**config.mk**
```make
export PLATFORM = asap7
export DESIGN_NAME = uart_rx_os16_flat
export DESIGN_NICKNAME = d
export VERILOG_FILES = /design/src/rtl/uart_rx_os16_if.sv /design/src/rtl/uart_rx_os16.sv /design/src/flat_wrapper.sv
export SDC_FILE = /design/constraint.sdc
export NUM_CORES = 1
export LEC_CHECK = 0
export BUFFER_PORTS_ARGS = -buffer_cell BUFx2_ASAP7_75t_R
export CAP_MARGIN = 25
export CORE_MARGIN = 2
export CORE_UTILIZATION = 54
export CORNER = BC
export CTS_CLUSTER_SIZE = 16
export DETAILED_ROUTE_END_ITERATION = 6
export PLACE_DENSITY = 0.78
export SLEW_MARGIN = 10
export SYNTH_ARGS = -nofsm -noshare
export SYNTH_HDL_FRONTEND = slang
export SYNTH_SLANG_ARGS = --single-unit
```
**constraint.sdc**
```tcl
# times in ps, capacitances in fF
create_clock -name i_clk -period 210 [get_ports i_clk]
set_input_delay 21 -clock i_clk [delete_from_list [all_inputs] [get_ports i_clk]]
set_output_delay 21 -clock i_clk [all_outputs]
set_load 2 [all_outputs]
```
**src/rtl/uart_rx_os16_if.sv**
```systemverilog
// Core-side bus of the oversampling UART receiver:
// received byte, valid/ack handshake and status flags.
interface uart_rx_os16_if;
    logic [7:0] data_out;
    logic       data_valid;
    logic       data_ack;
    logic       frame_err;
    logic       overrun;
    logic       rx_busy;

    modport master (
        output data_out,
        output data_valid,
        output frame_err,
        output overrun,
        output rx_busy,
        input  data_ack
    );

    modport slave (
        input  data_out,
        input  data_valid,
        input  frame_err,
        input  overrun,
        input  rx_busy,
        output data_ack
    );
endinterface

```
**src/rtl/uart_rx_os16.sv**
```systemverilog
// 8N1 UART receiver with 16x oversampling, 3-sample majority vote,
// false-start rejection, framing/overrun flags and valid/ack output.
module uart_rx_os16 #(
    parameter int OS_DIV_0 = 326,
    parameter int OS_DIV_1 = 163,
    parameter int OS_DIV_2 = 54,
    parameter int OS_DIV_3 = 27
) (
    input  logic              i_clk,
    input  logic              i_rst,
    input  logic [1:0]        i_baud_fix,
    input  logic              i_rx_pin,
    uart_rx_os16_if.master    bus
);

    localparam int CW = 9;

    typedef enum logic [2:0] {
        S_IDLE,
        S_START,
        S_DATA,
        S_STOP,
        S_BREAK
    } state_t;

    state_t r_state;
    state_t w_next;

    logic [1:0]    r_sync;
    logic          r_rxs_prev;
    logic [CW-1:0] r_cnt;
    logic [CW-1:0] r_div_m1;
    logic [CW-1:0] w_div_m1_sel;
    logic [3:0]    r_os;
    logic [2:0]    r_bit_idx;
    logic          r_s7;
    logic          r_s8;
    logic [7:0]    r_shreg;
    logic [7:0]    r_data;
    logic          r_valid;
    logic          r_ferr;
    logic          r_ovr;
    logic          r_busy;

    logic w_rxs;
    logic w_fall;
    logic w_tick;
    logic w_vote;
    logic w_os15;
    logic w_maj;
    logic w_start;
    logic w_capture;
    logic w_ferr;
    logic w_ack;

    assign w_rxs  = r_sync[1];
    assign w_fall = r_rxs_prev & ~w_rxs;
    assign w_tick = (r_state != S_IDLE) && (r_cnt == r_div_m1);
    assign w_vote = w_tick && (r_os == 4'd9);
    assign w_os15 = w_tick && (r_os == 4'd15);
    assign w_maj  = (r_s7 & r_s8) | (r_s7 & w_rxs) | (r_s8 & w_rxs);
    assign w_ack  = bus.data_ack & r_valid;

    always_comb begin
        w_div_m1_sel = CW'(OS_DIV_3 - 1);
        unique case (i_baud_fix)
            2'd0: w_div_m1_sel = CW'(OS_DIV_0 - 1);
            2'd1: w_div_m1_sel = CW'(OS_DIV_1 - 1);
            2'd2: w_div_m1_sel = CW'(OS_DIV_2 - 1);
            2'd3: w_div_m1_sel = CW'(OS_DIV_3 - 1);
            default: w_div_m1_sel = CW'(OS_DIV_3 - 1);
        endcase
    end

    always_ff @(posedge i_clk) begin
        if (i_rst) begin
            r_state <= S_IDLE;
        end else begin
            r_state <= w_next;
        end
    end

    always_comb begin
        w_next    = r_state;
        w_start   = 1'b0;
        w_capture = 1'b0;
        w_ferr    = 1'b0;
        unique case (r_state)
            S_IDLE: begin
                if (w_fall) begin
                    w_next  = S_START;
                    w_start = 1'b1;
                end
            end
            S_START: begin
                if (w_vote && w_maj) begin
                    w_next = S_IDLE;
                end else if (w_os15) begin
                    w_next = S_DATA;
                end
            end
            S_DATA: begin
                if (w_os15 && (r_bit_idx == 3'd7)) begin
                    w_next = S_STOP;
                end
            end
            S_STOP: begin
                if (w_vote) begin
                    if (w_maj) begin
                        w_capture = 1'b1;
                        w_next    = S_IDLE;
                    end else begin
                        w_ferr = 1'b1;
                        w_next = S_BREAK;
                    end
                end
            end
            S_BREAK: begin
                if (w_rxs) begin
                    w_next = S_IDLE;
                end
            end
            default: w_next = S_IDLE;
        endcase
    end

    always_ff @(posedge i_clk) begin
        if (i_rst) begin
            r_sync     <= 2'b11;
            r_rxs_prev <= 1'b1;
        end else begin
            r_sync     <= {r_sync[0], i_rx_pin};
            r_rxs_prev <= w_rxs;
        end
    end

    // Divisor and oversample counters restart on every start edge.
    always_ff @(posedge i_clk) begin
        if (i_rst) begin
            r_cnt    <= '0;
            r_div_m1 <= CW'(OS_DIV_3 - 1);
            r_os     <= 4'd0;
        end else if (w_start) begin
            r_cnt    <= '0;
            r_div_m1 <= w_div_m1_sel;
            r_os     <= 4'd0;
        end else if (r_state != S_IDLE) begin
            if (w_tick) begin
                r_cnt <= '0;
                r_os  <= r_os + 4'd1;
            end else begin
                r_cnt <= r_cnt + CW'(1);
            end
        end
    end

    always_ff @(posedge i_clk) begin
        if (i_rst) begin
            r_s7      <= 1'b1;
            r_s8      <= 1'b1;
            r_shreg   <= 8'h00;
            r_bit_idx <= 3'd0;
        end else begin
            if (w_tick && (r_os == 4'd7)) begin
                r_s7 <= w_rxs;
            end
            if (w_tick && (r_os == 4'd8)) begin
                r_s8 <= w_rxs;
            end
            if (w_start) begin
                r_bit_idx <= 3'd0;
            end else if ((r_state == S_DATA) && w_os15) begin
                r_bit_idx <= r_bit_idx + 3'd1;
            end
            if ((r_state == S_DATA) && w_vote) begin
                r_shreg <= {w_maj, r_shreg[7:1]};
            end
        end
    end

    // A capture in the same cycle as an ack keeps valid high; the
    // acked byte was consumed, so that case is not an overrun.
    always_ff @(posedge i_clk) begin
        if (i_rst) begin
            r_data  <= 8'h00;
            r_valid <= 1'b0;
            r_ovr   <= 1'b0;
            r_ferr  <= 1'b0;
            r_busy  <= 1'b0;
        end else begin
            r_ferr <= w_ferr;
            r_busy <= (w_next != S_IDLE);
            if (w_capture) begin
                r_data  <= r_shreg;
                r_valid <= 1'b1;
                if (r_valid && !bus.data_ack) begin
                    r_ovr <= 1'b1;
                end else if (w_ack) begin
                    r_ovr <= 1'b0;
                end
            end else if (w_ack) begin
                r_valid <= 1'b0;
                r_ovr   <= 1'b0;
            end
        end
    end

    assign bus.data_out   = r_data;
    assign bus.data_valid = r_valid;
    assign bus.frame_err  = r_ferr;
    assign bus.overrun    = r_ovr;
    assign bus.rx_busy    = r_busy;

endmodule

```
**src/flat_wrapper.sv**
```systemverilog
// flat-port wrapper written by rule: the top's interface ports become plain ports
module uart_rx_os16_flat 
#(
    parameter int OS_DIV_0 = 326,
    parameter int OS_DIV_1 = 163,
    parameter int OS_DIV_2 = 54,
    parameter int OS_DIV_3 = 27
)
  (i_clk, i_rst, i_baud_fix, i_rx_pin, bus_data_out, bus_data_valid, bus_frame_err, bus_overrun, bus_rx_busy, bus_data_ack);
  uart_rx_os16_if bus_i ();
  input  logic i_clk;
  input  logic i_rst;
  input  logic [1:0] i_baud_fix;
  input  logic i_rx_pin;
  output wire logic [$bits(bus_i.data_out)-1:0] bus_data_out;
  output wire logic [$bits(bus_i.data_valid)-1:0] bus_data_valid;
  output wire logic [$bits(bus_i.frame_err)-1:0] bus_frame_err;
  output wire logic [$bits(bus_i.overrun)-1:0] bus_overrun;
  output wire logic [$bits(bus_i.rx_busy)-1:0] bus_rx_busy;
  input wire logic [$bits(bus_i.data_ack)-1:0] bus_data_ack;
  assign bus_data_out = bus_i.data_out;
  assign bus_data_valid = bus_i.data_valid;
  assign bus_frame_err = bus_i.frame_err;
  assign bus_overrun = bus_i.overrun;
  assign bus_rx_busy = bus_i.rx_busy;
  assign bus_i.data_ack = bus_data_ack;
  uart_rx_os16 #(.OS_DIV_0(OS_DIV_0), .OS_DIV_1(OS_DIV_1), .OS_DIV_2(OS_DIV_2), .OS_DIV_3(OS_DIV_3)) u_core (.i_clk(i_clk), .i_rst(i_rst), .i_baud_fix(i_baud_fix), .i_rx_pin(i_rx_pin), .bus(bus_i));
endmodule
```
==> impl_metrics.csv, run 1 <==
group,metric,value,unit
cells_and_area,final_cell_mix,"DFFHQNx1, INVx1, NAND2x1",
global_route,grt_use_total,0.0484,
clock_network,cts_tree,"built",
worst_setup_path,critPathCaptureType,"flop",
floorplan,rows,28,
floorplan,core-area,59.2,µm²
pwr,p_comb_frac,0.069,
worst_setup_path,reg2reg_from,"u_core.r_div_m1[6]",
yosys,synth.avg_cell_area,0.134,µm²
yosys,syn_inst,250,
worst_setup_path,critPathKind,"flop to flop",
floorplan,initial_core_util,0.567,
cells_and_area,nets,304,
pwr,seq_power_share,0.619,
global_route,use_m2,0.114,
cells_and_area,final_cells,354,
floorplan,fp.dieW,11.9,µm
sta,finalHoldViolations,0,
worst_hold_path,hp-class,"primary input to flop",
worst_setup_path,rrSetupSlack,-12,ps
sta,slew_headroom,0.841,
floorplan,die_y,11.9,µm
pwr,p_total,602,µW
yosys,synthArstFlopShare,0,
yosys,synth_nets,256,
sta,slew_viol_final,0,
sta,setup_ws,-12.2,ps
cells_and_area,finish.utilization,0.665,
worst_setup_path,crit_start,"u_core.r_div_m1[6]",
status,violations,"setup timing",
clock_network,clk_latency,42,ps
pwr,irDropWorstVdd,4.04,mV
worst_setup_path,worstRegToRegCells,7,
sta,rsz0062_at_grt,"yes",
worst_hold_path,hold_depth,3,
placed_design,portBuffers,17,
clock_network,cts_max_level,2,
status,status,"complete, but fails checks",
worst_setup_path,required,243,ps
global_route,grt_overflow,0,
routing,detail_route.wl_per_cell,1.48,µm
pwr,power_per_cell_area,15300,mW/mm²
pwr,clkPwrFrac,0.312,
yosys,synth_area,33.6,µm²
clock_network,cts_num_sinks,51,
pwr,p_int,467,µW
clock_network,cts_buffers,5,
yosys,synth_top_cell_by_area,"DFFHQNx1",
worst_setup_path,critPathLaunchType,"flop",
yosys,synth_flop_cell,"DFFHQNx1",
global_route,grt-busiest-layer,"M2",
sta,tightest_slew,51.0,ps
routing,via_count,2153,
clock_network,root_buffer,"BUFx2",
routing,via_per_inst,6.08,
yosys,ys_seq_area_frac,0.443,
cells_and_area,drive_above_1_share,0.379,
floorplan,io_pins,18,
placed_design,dp_hpwl,389,µm
global_route,grt_pass1_wl,909,µm
cells_and_area,layout_commonest_cell,"DFFHQNx1",
sta,period_share,1.06,
sta,fmax,4.50,GHz
sta,fin_crit,222,ps
clock_network,clockBufferDepth,2,
routing,route.detailed.drc,0,
floorplan,die_area,141,µm²
worst_setup_path,crit_path_max_fanout,9,
yosys,ys.warnings.count,1,
routing,drtIter0Drc,86,
routing,drt_wl_total,525,µm
yosys,ys_ff_latch,51,
global_route,grt_pass1_vias,2060,
pwr,switching_share,0.224,
cells_and_area,diodes,0,
worst_setup_path,critPathArrivalTime,255,ps
placed_design,dp_cells,341,
placed_design,gp_congestion,0.535,
yosys,ys_types,30,
routing,drtPass1Iterations,3,
routing,ant_nets,0,
yosys,netlist.area_leader.share,0.443,
clock_network,path_clk_slew,32,ps
sta,worst_clock_skew,4.33,ps
sta,setup_viol,24,
global_route,gr-usage-m3,0.0910,
pwr,p_sw,135,µW
worst_setup_path,crit_end,"u_core.r_os[3]",
cells_and_area,area_delta_synth_final,17.3,%
global_route,grt.m4_usage,0.0167,
global_route,grt_max_degree,23,
worst_setup_path,worstReg2RegEnd,"u_core.r_os[3]",
pwr,p_leak,27.3,nW
yosys,synthTopCellsByArea,"DFFHQNx1, NAND2x1, OA211x2",
cells_and_area,final.fill_count,294,
sta,setup_tns,-160,ps
run,drv_cap,0,
==> metal layers <==
layer | wire, µm | part of all wire
M7 | 0 | 0
M4 | 36 | 0.069
M5 | 14 | 0.027
M2 | 229 | 0.44
M3 | 244 | 0.46
M6 | 0 | 0
==> Yosys cell counts, drive strengths merged, types with 3 or more instances <==
library cell and number:
OR4 9, OR3 13, OR5 4, AOI211 3, NOR2 6, INV 36, OA21 7, OA211 19
AND2 7, OAI21 6, AND3 16, OR2 6, NAND2 33, AO21 4, BUF 11, XOR2 10
DFFHQN 51
==> what timing repair did <==
action                                  in CTS  in global routing
endpoints found under the setup margin      24                 27
hold buffers                                 3                  0
pin swaps                                    3                  1
setup buffers                                2                  1
hold endpoints to repair                     3                  0
gates resized for setup                      0                  1
gates cloned                                 0                  0
==> layout make-up <==
type | instances | area, µm² | area share
inverter | 36 | 1.57 | 0.0400
timing repair buffer | 52 | 4.46 | 0.113
multi-input combinational | 152 | 16.1 | 0.409
clock buffer | 7 | 0.714 | 0.0181
sequential | 51 | 14.9 | 0.378
tap | 56 | 1.63 | 0.0415
==> flip-flops by register name, summed over array words and instances (netlist names) <==
register,flops
u_core.r_cnt,9
u_core.bus.data_out,8
u_core.r_shreg,8
u_core.r_div_m1,7
u_core.r_os,4
u_core.r_bit_idx,3
u_core.r_state,3
u_core.r_sync,2
u_core.bus.data_valid,1
u_core.bus.frame_err,1
u_core.bus.overrun,1
u_core.bus.rx_busy,1
u_core.r_rxs_prev,1
u_core.r_s7,1
u_core.r_s8,1
==> power by group through the flow <==
stage / Sequential [mW] / Combinational (mW) / Clock [mW]
global route: 0.373 / 0.0433 / 0.201
CTS: 0.373 / 0.0413 / 0.190
detailed placement: 0.387 / 0.0400 / 0
floorplan: 0.387 / 0.0281 / 0
global placement: 0.387 / 0.0400 / 0
finish: 0.373 / 0.0414 / 0.188
==> critical path, cell delays in order, from the launching register on <==
cell and delay [ps]:
DFFHQNx1 49, XOR2x2 24, OR4x1 28, OR3x2 30, BUFx6f 17, OR4x1 33
NAND2x1 10, OA211x2 20
==> metrics by stage <==
stage / hold WS [ps] / area [µm²] / setup WS (ps)
global placement: 30.8 / 38.2 / -11.5
finish: 3.11 / 39.4 / -12.2
floorplan: 17.9 / 33.8 / -22.9
detailed placement: 31.1 / 38.2 / -15.1
CTS: 2.24 / 39.3 / -12.3
global route: 0.891 / 39.4 / -18.7
==> kinds of logic (layout without fill, tap and decap cells) <==
group / Yosys count / count (layout) / share of synthesized area
AOI/OAI and AO/OA: 43 / 43 / 0.156
xor gates and xnor gates: 11 / 11 / 0.0530
adders and majority gates: 1 / 1 / 0.00391
buffers and inverters: 47 / 95 / 0.0803
DFF: 51 / 51 / 0.443
and+or+nand+nor: 97 / 97 / 0.264
==> worst min-delay path by stage <==
stage                      from  slack [ps]                end
6_report               i_rx_pin           3   u_core.r_sync[0]
5_1_grt                i_rx_pin         0.9   u_core.r_sync[0]
2_1_floorplan             i_rst          18  u_core.r_state[2]
4_1_cts                i_rx_pin           2   u_core.r_sync[0]
3_3_place_gp   u_core.r_sync[0]          31   u_core.r_sync[1]
3_5_place_dp   u_core.r_sync[0]          31   u_core.r_sync[1]
No activity file was read; power rests on OpenSTA's default activity.
==> run 2, diff against run 1 <==
--- a/config.mk
+++ b/config.mk
@@ -12,7 +12,7 @@
 export CORNER = BC
 export CTS_CLUSTER_SIZE = 16
 export DETAILED_ROUTE_END_ITERATION = 6
-export PLACE_DENSITY = 0.78
+export PLACE_DENSITY = 0.77
 export SLEW_MARGIN = 10
 export SYNTH_ARGS = -nofsm -noshare
 export SYNTH_HDL_FRONTEND = slang
==> run 2 against run 1 <==
  * The run still ends with setup timing unresolved
  * Clock skew shrank 0.38 ps
  * Die area stayed put
  * Critical endpoint is now u_core.bus.rx_busy
  * Maximum frequency is 1.0% higher
==> impl_metrics.csv, run 2 (synthesis results as in run 1) <==
group,metric,value,unit
clock_network,path_clk_slew,33,ps
routing,wl_m2,240,µm
routing,wl_m3,255,µm
worst_setup_path,critPathCaptureType,"flop",
global_route,grt_use_total,0.0480,
floorplan,core-area,59.2,µm²
clock_network,cts_tree,"built",
global_route,grt_pass1_wl,897,µm
sta,fin_crit,220,ps
global_route,grt_overflow,0,
sta,setup_viol,22,
floorplan,die_y,11.9,µm
worst_hold_path,min_to,"u_core.r_div_m1[7]",
sta,period_share,1.05,
routing,wl_m4,28,µm
routing,drtPass1Iterations,2,
global_route,grt_pass1_vias,2053,
worst_setup_path,worstRegToRegCells,8,
global_route,grt_max_degree,23,
sta,tightest_slew,51.9,ps
routing,detail_route.wl_per_cell,1.51,µm
floorplan,fp.dieW,11.9,µm
worst_setup_path,crit_path_max_fanout,6,
routing,via_count,2186,
worst_hold_path,hp-class,"primary input to flop",
floorplan,initial_core_util,0.567,
worst_setup_path,critPathLaunchType,"flop",
clock_network,clk_latency,42,ps
sta,finalHoldViolations,0,
status,violations,"setup timing",
routing,drtIter0Drc,41,
floorplan,io_pins,18,
worst_hold_path,worstHoldStart,"i_baud_fix[1]",
pwr,irDropWorstVdd,3.78,mV
pwr,p_leak,27.7,nW
sta,slew_viol_final,0,
cells_and_area,final_cell_mix,"DFFHQNx1, INVx1, NAND2x1",
cells_and_area,layout_commonest_cell,"DFFHQNx1",
worst_setup_path,rrSetupSlack,-10,ps
worst_setup_path,reg2reg_from,"u_core.r_cnt[3]",
clock_network,cts_buffers,5,
worst_setup_path,critPathArrivalTime,262,ps
routing,via_per_inst,6.14,
placed_design,dp_cells,340,
worst_hold_path,hold_depth,3,
routing,ant_nets,0,
clock_network,root_buffer,"BUFx2",
placed_design,gp_congestion,0.545,
routing,routed.top_layer,"M5",
routing,drt_wl_total,538,µm
cells_and_area,drive_above_1_share,0.383,
routing,route.detailed.drc,0,
cells_and_area,diodes,0,
cells_and_area,nets,305,
placed_design,dp_hpwl,389,µm
cells_and_area,area_delta_synth_final,18.0,%
sta,worst_clock_skew,3.95,ps
sta,rsz0062_at_grt,"yes",
sta,hold_slack,3.21,ps
cells_and_area,final_cells,356,
cells_and_area,top_register,"u_core.r_cnt",
cells_and_area,finish.utilization,0.669,
sta,setup_ws,-9.96,ps
placed_design,portBuffers,17,
sta,fmax,4.55,GHz
clock_network,cts_max_level,2,
cells_and_area,largest_reg_flops,9,
floorplan,die_area,141,µm²
worst_setup_path,worstReg2RegEnd,"u_core.bus.rx_busy",
clock_network,clockBufferDepth,2,
placed_design,dp_slack,-13.9,ps
pwr,power_per_cell_area,15400,mW/mm²
worst_setup_path,critPathKind,"flop to flop",
run,drv_cap,0,
clock_network,cts_num_sinks,51,
floorplan,rows,28,
sta,slew_headroom,0.838,
status,status,"complete, but fails checks",
worst_setup_path,required,252,ps
run 2: layer usage:
metal | vias up | global-route usage
M1 | 933 | -
M2 | 1168 | 0.110
M3 | 69 | 0.0943
M4 | 16 | 0.0144
M5 | 0 | 0.0151
M6 | 0 | 0
M7 | - | 0
run 2: worst max-delay path by stage:
stage	startpoint	endpoint	slack, ps	cells after the start
5_1_grt	u_core.r_div_m1[6]	u_core.r_s7	-15	7
6_report	u_core.r_cnt[3]	u_core.bus.rx_busy	-10	8
3_5_place_dp	u_core.r_div_m1[6]	u_core.r_s7	-14	7
4_1_cts	u_core.r_div_m1[6]	u_core.r_os[3]	-10	7
2_1_floorplan	u_core.r_cnt[4]	u_core.bus.data_out[5]	-23	9
3_3_place_gp	u_core.r_div_m1[6]	u_core.r_s7	-11	7
run 2: timing repair:
item,in CTS,in global routing
endpoints found under the setup margin,24,27
gates cloned,0,0
gates resized for setup,0,4
setup buffers,1,3
hold buffers,3,1
endpoints found under the hold margin,3,1
pin swaps,5,5
run 2: critical path, cell delays in order (launching register included):
cell and delay (ps):
DFFHQNx1 46, XOR2x2 23, OR4x1 30, OR3x2 29, BUFx6f 15, BUFx3 16, OR3x1 22, AO211x2 18
AO221x1 20
run 2: stage by stage:
stage	total power, mW	cell area [µm²]	setup TNS (ps)
3_5_place_dp	0.427	38.1	-96.3
4_1_cts	0.613	39.2	-91.5
2_1_floorplan	0.415	33.8	-286
5_1_grt	0.626	39.6	-254
3_3_place_gp	0.427	38.1	-67.6
6_report	0.612	39.6	-93.5
run 2: cell type report:
type,count,area [µm²]
Tap cell,56,1.63
Timing Repair Buffer,53,4.56
Inverter,36,1.57
Clock buffer,7,0.714
Sequential cell,51,14.9
Clock inverter,1,0.0729
Fill cell,317,19.6
Multi-Input combinational cell,152,16.2
run 2: power breakdown:
part           switching (mW)  total (mW)  internal (mW)
Combinational          0.0200      0.0424         0.0224
Clock                   0.117       0.197         0.0793
Sequential            0.00365       0.373          0.369
Total                   0.141       0.612          0.471
